--- config.mk ---
export PLATFORM = asap7
export DESIGN_NAME = interp_seq_ctrl
export DESIGN_NICKNAME = d
export VERILOG_FILES = /design/src/rtl/nb_iot_chest_pkg.sv /design/src/rtl/interp_idx_cnt.sv /design/src/rtl/interp_seq_ctrl.sv
export SDC_FILE = /design/constraint.sdc
export NUM_CORES = 1
export LEC_CHECK = 0
export BUFFER_PORTS_ARGS = -buffer_cell BUFx4_ASAP7_75t_R
export CORE_MARGIN = 2
export CORE_UTILIZATION = 25
export CORNER = TC
export CTS_CLUSTER_DIAMETER = 5
export DETAILED_ROUTE_END_ITERATION = 16
export GPL_ROUTABILITY_DRIVEN = 0
export SLEW_MARGIN = 20
export SYNTH_ARGS = -nofsm -noshare
export SYNTH_HDL_FRONTEND = slang
export SYNTH_SLANG_ARGS = --single-unit
--- constraint.sdc ---
# times in ps, capacitances in fF
create_clock -name clk -period 370 [get_ports clk]
set_clock_uncertainty 20 [all_clocks]
set_input_delay 37 -clock clk [delete_from_list [all_inputs] [get_ports clk]]
set_output_delay 37 -clock clk [all_outputs]
set_load 2 [all_outputs]
--- src/rtl/nb_iot_chest_pkg.sv ---
// Shared constants, select encodings and sequencer state type for the
// NB-IoT channel-estimation interpolation path.
package nb_iot_chest_pkg;

  localparam logic [1:0] SEL_DIV2 = 2'b00;
  localparam logic [1:0] SEL_EST3 = 2'b01;
  localparam logic [1:0] SEL_DIV1 = 2'b10;
  localparam logic [1:0] SEL_EST4 = 2'b11;

  localparam int unsigned NSC_DEF  = 12;
  localparam int unsigned NSYM_DEF = 14;
  localparam int unsigned SYM_SLOT = 7;
  localparam int unsigned RS_OFF0  = 5;
  localparam int unsigned RS_OFF1  = 6;

  typedef enum logic [2:0] {
    ST_IDLE,
    ST_SYM,
    ST_DREQ,
    ST_DWAIT,
    ST_EMIT,
    ST_DONE
  } seq_state_t;

  function automatic logic is_rs_sym(input logic [3:0] sym);
    int unsigned r;
    r = 32'(sym) % SYM_SLOT;
    return (r == RS_OFF0) || (r == RS_OFF1);
  endfunction

  function automatic logic in_slot1(input logic [3:0] sym);
    return 32'(sym) >= SYM_SLOT;
  endfunction

endpackage

--- src/rtl/interp_idx_cnt.sv ---
// Symbol/subcarrier position counter: sc runs fastest, sym advances when sc wraps.
module interp_idx_cnt
  import nb_iot_chest_pkg::*;
#(
  parameter int unsigned NSC  = NSC_DEF,
  parameter int unsigned NSYM = NSYM_DEF
) (
  input  logic       clk,
  input  logic       rst,
  input  logic       i_clr,
  input  logic       i_inc,
  output logic [3:0] o_sym,
  output logic [3:0] o_sc,
  output logic       o_last_sc,
  output logic       o_last_sym
);

  localparam logic [3:0] SC_LAST  = 4'(NSC - 1);
  localparam logic [3:0] SYM_LAST = 4'(NSYM - 1);

  logic [3:0] r_sym;
  logic [3:0] r_sc;

  assign o_sym      = r_sym;
  assign o_sc       = r_sc;
  assign o_last_sc  = (r_sc == SC_LAST);
  assign o_last_sym = (r_sym == SYM_LAST);

  always_ff @(posedge clk) begin
    if (rst || i_clr) begin
      r_sym <= '0;
      r_sc  <= '0;
    end else if (i_inc) begin
      if (o_last_sc) begin
        r_sc  <= '0;
        r_sym <= o_last_sym ? '0 : r_sym + 4'd1;
      end else begin
        r_sc <= r_sc + 4'd1;
      end
    end
  end

endmodule

--- src/rtl/interp_seq_ctrl.sv ---
// Subframe sequencer: walks symbols/subcarriers, launches the shared divider for
// non-RS symbols and presents each mux sample over a valid/ready handshake.
module interp_seq_ctrl
  import nb_iot_chest_pkg::*;
#(
  parameter int unsigned NSC  = NSC_DEF,
  parameter int unsigned NSYM = NSYM_DEF
) (
  input  logic       clk,
  input  logic       rst,
  input  logic       est_valid,
  input  logic       flush,
  output logic       div_start,
  output logic [3:0] div_sym,
  input  logic       div_done,
  output logic [1:0] sel,
  output logic       h_valid,
  input  logic       eq_ready,
  output logic [3:0] sym_idx,
  output logic [3:0] sc_idx,
  output logic       busy,
  output logic       sf_done
);

  seq_state_t r_state;
  logic       r_div_start;
  logic [3:0] r_div_sym;
  logic [1:0] r_sel;
  logic       r_h_valid;
  logic       r_busy;
  logic       r_sf_done;

  logic [3:0] w_sym;
  logic [3:0] w_sc;
  logic       w_last_sc;
  logic       w_last_sym;
  logic       w_xfer;
  logic       w_clr;
  logic       w_inc;

  assign w_xfer = (r_state == ST_EMIT) && r_h_valid && eq_ready;
  assign w_clr  = flush || ((r_state == ST_IDLE) && est_valid);
  assign w_inc  = w_xfer && !flush;

  interp_idx_cnt #(
    .NSC  (NSC),
    .NSYM (NSYM)
  ) u_idx_cnt (
    .clk        (clk),
    .rst        (rst),
    .i_clr      (w_clr),
    .i_inc      (w_inc),
    .o_sym      (w_sym),
    .o_sc       (w_sc),
    .o_last_sc  (w_last_sc),
    .o_last_sym (w_last_sym)
  );

  always_ff @(posedge clk) begin
    if (rst) begin
      r_state     <= ST_IDLE;
      r_div_start <= 1'b0;
      r_div_sym   <= '0;
      r_sel       <= SEL_DIV2;
      r_h_valid   <= 1'b0;
      r_busy      <= 1'b0;
      r_sf_done   <= 1'b0;
    end else if (flush) begin
      // sel is left as-is on flush; only reset returns it to the idle code
      r_state     <= ST_IDLE;
      r_div_start <= 1'b0;
      r_h_valid   <= 1'b0;
      r_busy      <= 1'b0;
      r_sf_done   <= 1'b0;
    end else begin
      case (r_state)
        ST_IDLE: begin
          if (est_valid) begin
            r_state <= ST_SYM;
            r_busy  <= 1'b1;
          end
        end
        ST_SYM: begin
          // sel is chosen here so it is already stable while waiting on the divider
          if (is_rs_sym(w_sym)) begin
            r_state   <= ST_EMIT;
            r_h_valid <= 1'b1;
            r_sel     <= in_slot1(w_sym) ? SEL_EST4 : SEL_EST3;
          end else begin
            r_state     <= ST_DREQ;
            r_div_start <= 1'b1;
            r_div_sym   <= w_sym;
            r_sel       <= in_slot1(w_sym) ? SEL_DIV2 : SEL_DIV1;
          end
        end
        ST_DREQ: begin
          r_div_start <= 1'b0;
          r_state     <= ST_DWAIT;
        end
        ST_DWAIT: begin
          if (div_done) begin
            r_state   <= ST_EMIT;
            r_h_valid <= 1'b1;
          end
        end
        ST_EMIT: begin
          if (w_xfer && w_last_sc) begin
            r_h_valid <= 1'b0;
            if (w_last_sym) begin
              r_state   <= ST_DONE;
              r_sf_done <= 1'b1;
            end else begin
              r_state <= ST_SYM;
            end
          end
        end
        ST_DONE: begin
          r_sf_done <= 1'b0;
          r_busy    <= 1'b0;
          r_sel     <= SEL_DIV2;
          r_state   <= ST_IDLE;
        end
        default: r_state <= ST_IDLE;
      endcase
    end
  end

  assign div_start = r_div_start;
  assign div_sym   = r_div_sym;
  assign sel       = r_sel;
  assign h_valid   = r_h_valid;
  assign sym_idx   = w_sym;
  assign sc_idx    = w_sc;
  assign busy      = r_busy;
  assign sf_done   = r_sf_done;

endmodule

==> reports/results.md, run 1 <==
## Run status
* **status** complete, no violations

## Route
* **routed wire length per instance** 1.539 um
* **routed wire length** 354 um
* **Antenna Violating Nets Remaining** 0
* **Vias per Instance** 5.874
* **number of DRC violations after detailed routing** 0
* **count of routing violations after the opening detailed-route iteration** 58
* **vias after detailed routing** 1351
* **Initial DRT Pass Iterations** 3

## Power
* **Max VDD drop** 1687 uV
* **power density over the cells** 5715 nW/um2
* **leakage dissipation** 20.89 nW

## STA
* **Max Slew Vio Count** 0
* **setup repair after global routing missed its margin** false
* **Tmin final** 297.2 ps
* **Final Cycle Share** 0.8033
* **Highest Clock Rate** 3364 MHz
* **slew of the pin with the lowest slew margin** 103.1 ps
* **Final TNS setup** 0 ps
* **Final setup violation count** 0
* **number of hold violations in the final report** 0
* **Max-slew headroom** 0.6777

## Yosys
* **Post-Synthesis Cells** 147
* **average cell area after synthesis** 0.1226 um2
* **Unique masters post-synth** 25
* **dominant synthesized flop cell** DFFHQNx1_ASAP7_75t_R
* **fraction of the yosys area taken by sequential cells** 0.3398
* **synth warn** 1
* **FF+latch count, synth** 21
* **Async SR Flop Fraction** 0
* **post-synthesis instance area** 18.02 um2
* **number of nets in the synthesized netlist** 153

## Placed design
* **count of buffers inserted at the top-level ports** 23
* **half-perimeter wire length of the detailed placement result** 276.9 um

## Clock network
* **TritonCTS Sinks** 21
* **post-CTS repair timing setup buffer count** 0
* **cts hold-fix bufs** 2
* **clock tree root buffer cell** BUFx2_ASAP7_75t_R
* **total of cells resized after clock tree synthesis** 0
* **clock-pin slew on the worst setup and hold paths** 39 ps
* **Clock H-tree levels** 1
* **CTS Buf Count** 3
* **clock tree buffer depth** 2
* **clock insertion delay at the later pin of the skew report** 48 ps
* **TritonCTS clock tree** built

## Global route
* **overall overflow remaining after global route** 0
* **first-pass GRT wire length** 576 um
* **GRT Resource Usage Total** 0.02896
* **largest net degree at the start of global routing** 14
* **via count of the first global-routing pass** 1181

## Worst setup path
* **Critical Path AT** 311 ps
* **cell with the largest stage delay on the worst path** OR5x1_ASAP7_75t_R
* **family with the most delay on the worst path** simple AND/OR/NAND/NOR gates
* **startpoint types** flop
* **Crit Path Max Fanout** 12
* **cell mode on critical path** OR5x1_ASAP7_75t_R
* **worst endpoint required time** 384 ps
* **reg-to-reg startpoint** u_idx_cnt.o_sc[1]$_SDFFE_PP0P_
* **endpoint class of the critical path** flop
* **Setup Crit Path Kind** flop to flop
* **delay contributed by the slowest stage of the critical path** 86 ps
* **first element of the critical path** u_idx_cnt.o_sc[1]$_SDFFE_PP0P_
* **crit path cell chain** OR2x2, OR5x1, OR5x1, AOI21x1
* **buffering stage count on the worst path with inverters included** 0

## Floorplanning
* **Chip Width** 12.49 um
* **number of core rows** 30
* **die height** 12.49 um
* **IO Count** 24
* **initial cell density of the core** 0.2641
* **full die area** 156.0 um2
* **core area** 68.23 um2

## Layout
* **Util after Layout** 0.3252
* **highest-count cells in the layout ignoring fill and taps** 24 x INVx1_ASAP7_75t_R, 23 x BUFx4_ASAP7_75t_R, 21 x DFFHQNx1_ASAP7_75t_R
* **number of antenna cells inserted** 0
* **fraction of layout cells with a size suffix above 1** 0.3882
* **commonest non-fill, non-tap cell in the layout** INVx1_ASAP7_75t_R
* **number of filler cells placed in the layout** 339
* **synth-to-layout area growth** 23.14%
* **net count of the finished layout** 177

## Flow run
* **number of violations of the max-capacitance limit** 0

## Worst hold path
* **Worst Min Path Start** rst
* **worst min-delay path class** input port to flop

-- synthesized netlist by cell type (2+ instances only) --
library cell          instances  area [um2]
OA211x2_ASAP7_75t_R          12       1.400
OAI21x1_ASAP7_75t_R           7      0.8165
AND3x1_ASAP7_75t_R            7      0.6124
NOR2x1_ASAP7_75t_R            5      0.4374
NAND2x1_ASAP7_75t_R           4      0.3499
DFFHQNx1_ASAP7_75t_R         21       6.124
OA31x2_ASAP7_75t_R            2      0.4374
AOI21x1_ASAP7_75t_R           4      0.4666
OR3x1_ASAP7_75t_R            10      0.8748
OR2x2_ASAP7_75t_R             5      0.4374
INVx1_ASAP7_75t_R            24       1.050
AO21x1_ASAP7_75t_R            3      0.2624
XNOR2x2_ASAP7_75t_R           2      0.3208
OR5x1_ASAP7_75t_R             5      0.5832
AOI211x1_ASAP7_75t_R          5      0.8748
INVx2_ASAP7_75t_R             2      0.1166
AND4x1_ASAP7_75t_R            3      0.3062
BUFx2_ASAP7_75t_R             6      0.4374
OA21x2_ASAP7_75t_R            7      0.7144
OR4x1_ASAP7_75t_R             5      0.5103
AND2x2_ASAP7_75t_R            4      0.3499
-- sequential cells by signal (all words and copies together), names as in the netlist --
register and cells:
sf_done 1, h_valid 1, u_idx_cnt.o_sym 4, div_sym 4, sel 2, r_state 3, u_idx_cnt.o_sc 4, busy 1
div_start 1
-- report_power, final --
part           switching (mW)  total (mW)  internal, mW
clock network          0.0209      0.0406        0.0197
logic                 0.00792      0.0160       0.00808
registers             0.00174      0.0702        0.0685
-- worst min-delay path, delay by kind of cell --
kind / cells / cell delay, ps
compound gates: 1 / 11
buf+inv: 2 / 41
-- per-stage QoR --
stage	std cells	hold WS (ps)	power, mW	setup slack (ps)	cell area [um2]
6_report	230	1.200	0.1268	72.77	22.19
5_1_grt	230	2.371	0.1311	66.88	22.19
3_3_place_gp	224	38.02	0.08926	78.81	21.62
2_1_floorplan	147	29.51	0.08498	98.50	18.02
3_5_place_dp	224	38.33	0.08923	76.88	21.62
4_1_cts	230	0.9948	0.1284	74.04	22.19
-- kinds of logic (layout without fill, tap and decap cells) --
| logic type | count (synthesis) | count (layout) | synth area share |
|---|---|---|---|
| AND/OR/NAND/NOR | 50 | 50 | 0.2646 |
| AO/OA/AOI/OAI | 40 | 40 | 0.2759 |
| buffers and inverters | 34 | 57 | 0.1019 |
| flip-flops | 21 | 21 | 0.3398 |
| XOR/XNOR | 2 | 2 | 0.01780 |
-- metal layers --
metal / global-route usage / wire [um] / share of wire / vias to the layer above
M1: - / - / - / 560
M2: 0.07084 / 146 / 0.41 / 722
M3: 0.04635 / 154 / 0.44 / 59
M4: 0.01926 / 44 / 0.12 / 10
M5: 0.006135 / 9 / 0.025 / 0
M6: 0 / 0 / 0 / 0
M7: 0 / 0 / 0 / -
-- worst paths after layout --
check / to / slack, ps / cells past startpoint
max: u_idx_cnt.o_sym[1]$_SDFFE_PP0P_ / 73 / 4
min: div_sym[2]$_SDFFE_PP0P_ / 1 / 3
max reg2reg: u_idx_cnt.o_sym[1]$_SDFFE_PP0P_ / 73 / 4
min reg2reg: div_sym[0]$_SDFFE_PP0P_ / 37 / 1
-- final cells by class --
class	instances	area [um2]	share of cell area
Multi-Input combinational cell	92	10.06	0.4534
Sequential cell	21	6.124	0.2760
Timing Repair Buffer	27	2.668	0.1202
Tap cell	60	1.750	0.07884
Inverter	26	1.166	0.05256
Clock buffer	4	0.4228	0.01905
No activity file was read; power rests on OpenSTA's default activity.
==> run 2: changes to the inputs <==
==> constraint.sdc (replaced) <==
# times in ps, capacitances in fF
create_clock -name clk -period 280 [get_ports clk]
set_clock_uncertainty 20 [all_clocks]
set_input_delay 28 -clock clk [delete_from_list [all_inputs] [get_ports clk]]
set_output_delay 28 -clock clk [all_outputs]
set_load 2 [all_outputs]
==> run 2 against run 1 <==
  * Non-clock buffer count up 15
  * Sequential power up 31%
  * Critical endpoint is now u_idx_cnt.o_sc[2]$_SDFFE_PP0P_
  * Largest power group unchanged
  * Via count up 1.2%
  * First-iteration DRC count is 48% lower
  * Flip-flop and latch count unchanged
  * Final area is 5.3% higher
  * Highest routed layer unchanged
  * Count of clock-buffer cells in the layout did not move
==> reports/results.md, run 2 (synthesis gave the netlist of run 1 again) <==
## Run status
* **status** complete, no violations

## Flow run
* **number of violations of the max-capacitance limit** 0, unchanged

## Layout
* **net count of the finished layout** 192, +8.5%
* **FF+latch area** 6.138 um2, +0.24%
* **highest-count cells in the layout ignoring fill and taps** 24 x INVx1_ASAP7_75t_R, 23 x BUFx4_ASAP7_75t_R, 20 x DFFHQNx1_ASAP7_75t_R
* **number of filler cells placed in the layout** 325, -4.1%
* **synth-to-layout area growth** 29.61%
* **multi-input logic area** 10.06 um2, unchanged
* **commonest non-fill, non-tap cell in the layout** INVx1_ASAP7_75t_R
* **number of antenna cells inserted** 0, unchanged
* **fraction of layout cells with a size suffix above 1** 0.4432, +0.05501

## STA
* **Final setup violation count** 0, unchanged
* **Max-slew headroom** 0.7259, +0.04818
* **Final TNS setup** 0 ps, unchanged
* **setup repair after global routing missed its margin** false
* **crit path setup slack, layout** 10.83 ps, -61.94 ps
* **Max Slew Vio Count** 0, unchanged
* **Worst Hold Slack** 4.473 ps, +3.273 ps
* **number of hold violations in the final report** 0, unchanged
* **Tmin final** 269.2 ps, -28.06 ps
* **Highest Clock Rate** 3715 MHz, +10%
* **Final Cycle Share** 0.9613, +0.1580
* **slew of the pin with the lowest slew margin** 87.72 ps, -15.42 ps

## Global route
* **first-pass GRT wire length** 623 um, +8.2%
* **overall overflow remaining after global route** 0, unchanged
* **GRT Resource Usage Total** 0.03090, +0.001937
* **largest net degree at the start of global routing** 13, -1
* **via count of the first global-routing pass** 1267, +7.3%

## Worst setup path
* **family with the most delay on the worst path** compound AO/OA/AOI/OAI gates
* **Setup Crit Path Kind** flop to flop
* **cell with the largest stage delay on the worst path** DFFHQNx2_ASAP7_75t_R
* **buffering stage count on the worst path with inverters included** 0, unchanged
* **crit path cell chain** AND3x1, AOI211x1, OA211x2, AO21x1
* **startpoint types** flop
* **worst endpoint required time** 308 ps, -76 ps
* **Crit Path Max Fanout** 8, -4
* **endpoint class of the critical path** flop
* **Critical Path AT** 297 ps, -14 ps
* **delay contributed by the slowest stage of the critical path** 79 ps, -8 ps

## Floorplanning
* **IO Count** 24, unchanged
* **initial cell density of the core** 0.2641, unchanged
* **die height** 12.49 um, unchanged
* **core area** 68.23 um2, unchanged
* **Chip Width** 12.49 um, unchanged
* **full die area** 156.0 um2, unchanged
* **number of core rows** 30, unchanged

## Route
* **number of DRC violations after detailed routing** 0, unchanged
* **vias after detailed routing** 1367, +1.2%
* **Initial DRT Pass Iterations** 2, -1
* **routed wire length per instance** 1.551 um, +0.77%
* **routed wire length** 380 um, +7.3%
* **Antenna Violating Nets Remaining** 0, unchanged
* **Vias per Instance** 5.580, -5.0%
* **count of routing violations after the opening detailed-route iteration** 30, -48%

## Power
* **portion of total power attributed to sequential cells** 0.582, +0.028
* **power density over the cells** 6778 nW/um2, +19%
* **part of the power in the clock network** 0.268, -0.052
* **Int Pwr** 0.1172 mW, +22%
* **NetSw** 0.04106 mW, +34%
* **leakage dissipation** 23.40 nW, +12%
* **total chip power** 0.1583 mW, +25%
* **switching part of the total power** 0.2594, +0.01856
* **combinational share of power** 0.150, +0.024
* **Max VDD drop** 1994 uV, +18%

## Clock network
* **Clock H-tree levels** 1, unchanged
* **TritonCTS clock tree** built
* **clock insertion delay at the later pin of the skew report** 48 ps, about the same
* **clock tree buffer depth** 2, unchanged
* **CTS Buf Count** 3, unchanged
* **clock tree root buffer cell** BUFx2_ASAP7_75t_R
* **TritonCTS Sinks** 21, unchanged
* **clock-pin slew on the worst setup and hold paths** 37 ps, -2 ps

## Placed design
* **half-perimeter wire length of the detailed placement result** 299.2 um, +8.1%
* **count of buffers inserted at the top-level ports** 23, unchanged
* **pre-CTS setup slack** 8.458 ps, -68.43 ps

## Worst hold path
* **worst min-delay path class** input port to flop

[run 2: area by class of cell]
class | instances | area share
clock buffer | 4 | 0.01248
inverter | 26 | 0.04994
multi-input combinational | 92 | 0.4307
sequential | 21 | 0.2628
tap | 60 | 0.07491
timing repair buffer | 42 | 0.1692
[run 2: power by group through the flow]
stage | Sequential, mW | Combinational [mW] | Clock, mW
after floorplan | 0.0956 | 0.0167 | 0
after global placement | 0.0961 | 0.0232 | 0
after detailed placement | 0.0961 | 0.0232 | 0
after CTS | 0.0920 | 0.0240 | 0.0438
after global routing | 0.0922 | 0.0252 | 0.0457
final | 0.0921 | 0.0238 | 0.0424
[run 2: metrics by stage]
step                  util  area (um2)  instances
finish              0.3423       23.36        245
global route        0.3423       23.36        245
CTS                 0.3421       23.34        245
detailed placement  0.3335       22.76        237
global placement    0.3335       22.76        237
floorplan                -       18.02        147
[run 2: timing repair]
item | CTS | global route
endpoints found under the hold margin | 7 | 0
setup buffers | 0 | 0
hold buffers | 4 | 0
setup endpoints to repair | 0 | 2
gates resized for setup | 0 | 1
[run 2: metal layers]
metal	routed length [um]	up-vias	part of all wire	GRT usage
M1	-	590	-	-
M7	0	-	0	0
M4	37	10	0.097	0.01900
M3	163	53	0.43	0.05328
M6	0	0	0	0
M5	8	0	0.021	0.005068
M2	170	714	0.45	0.07374
[run 2: path summary, 6_finish.rpt]
| path | slack, ps | depth (start not counted) | startpoint | endpoint |
|---|---|---|---|---|
| worst min-delay path | 4 | 3 | flush | r_state[0]$_SDFFE_PP0P_ |
| worst max-delay path | 11 | 4 | r_state[0]$_SDFFE_PP0P_ | u_idx_cnt.o_sc[2]$_SDFFE_PP0P_ |
| worst min register to register | 37 | 1 | div_sym[2]$_SDFFE_PP0P_ | div_sym[2]$_SDFFE_PP0P_ |
| worst max register to register | 11 | 4 | r_state[0]$_SDFFE_PP0P_ | u_idx_cnt.o_sc[2]$_SDFFE_PP0P_ |
[run 2: worst reg2reg max path, stage by stage (launching register included)]
cell                  delay, ps
DFFHQNx2_ASAP7_75t_R         79
AND3x1_ASAP7_75t_R           36
AOI211x1_ASAP7_75t_R         48
OA211x2_ASAP7_75t_R          63
AO21x1_ASAP7_75t_R           23
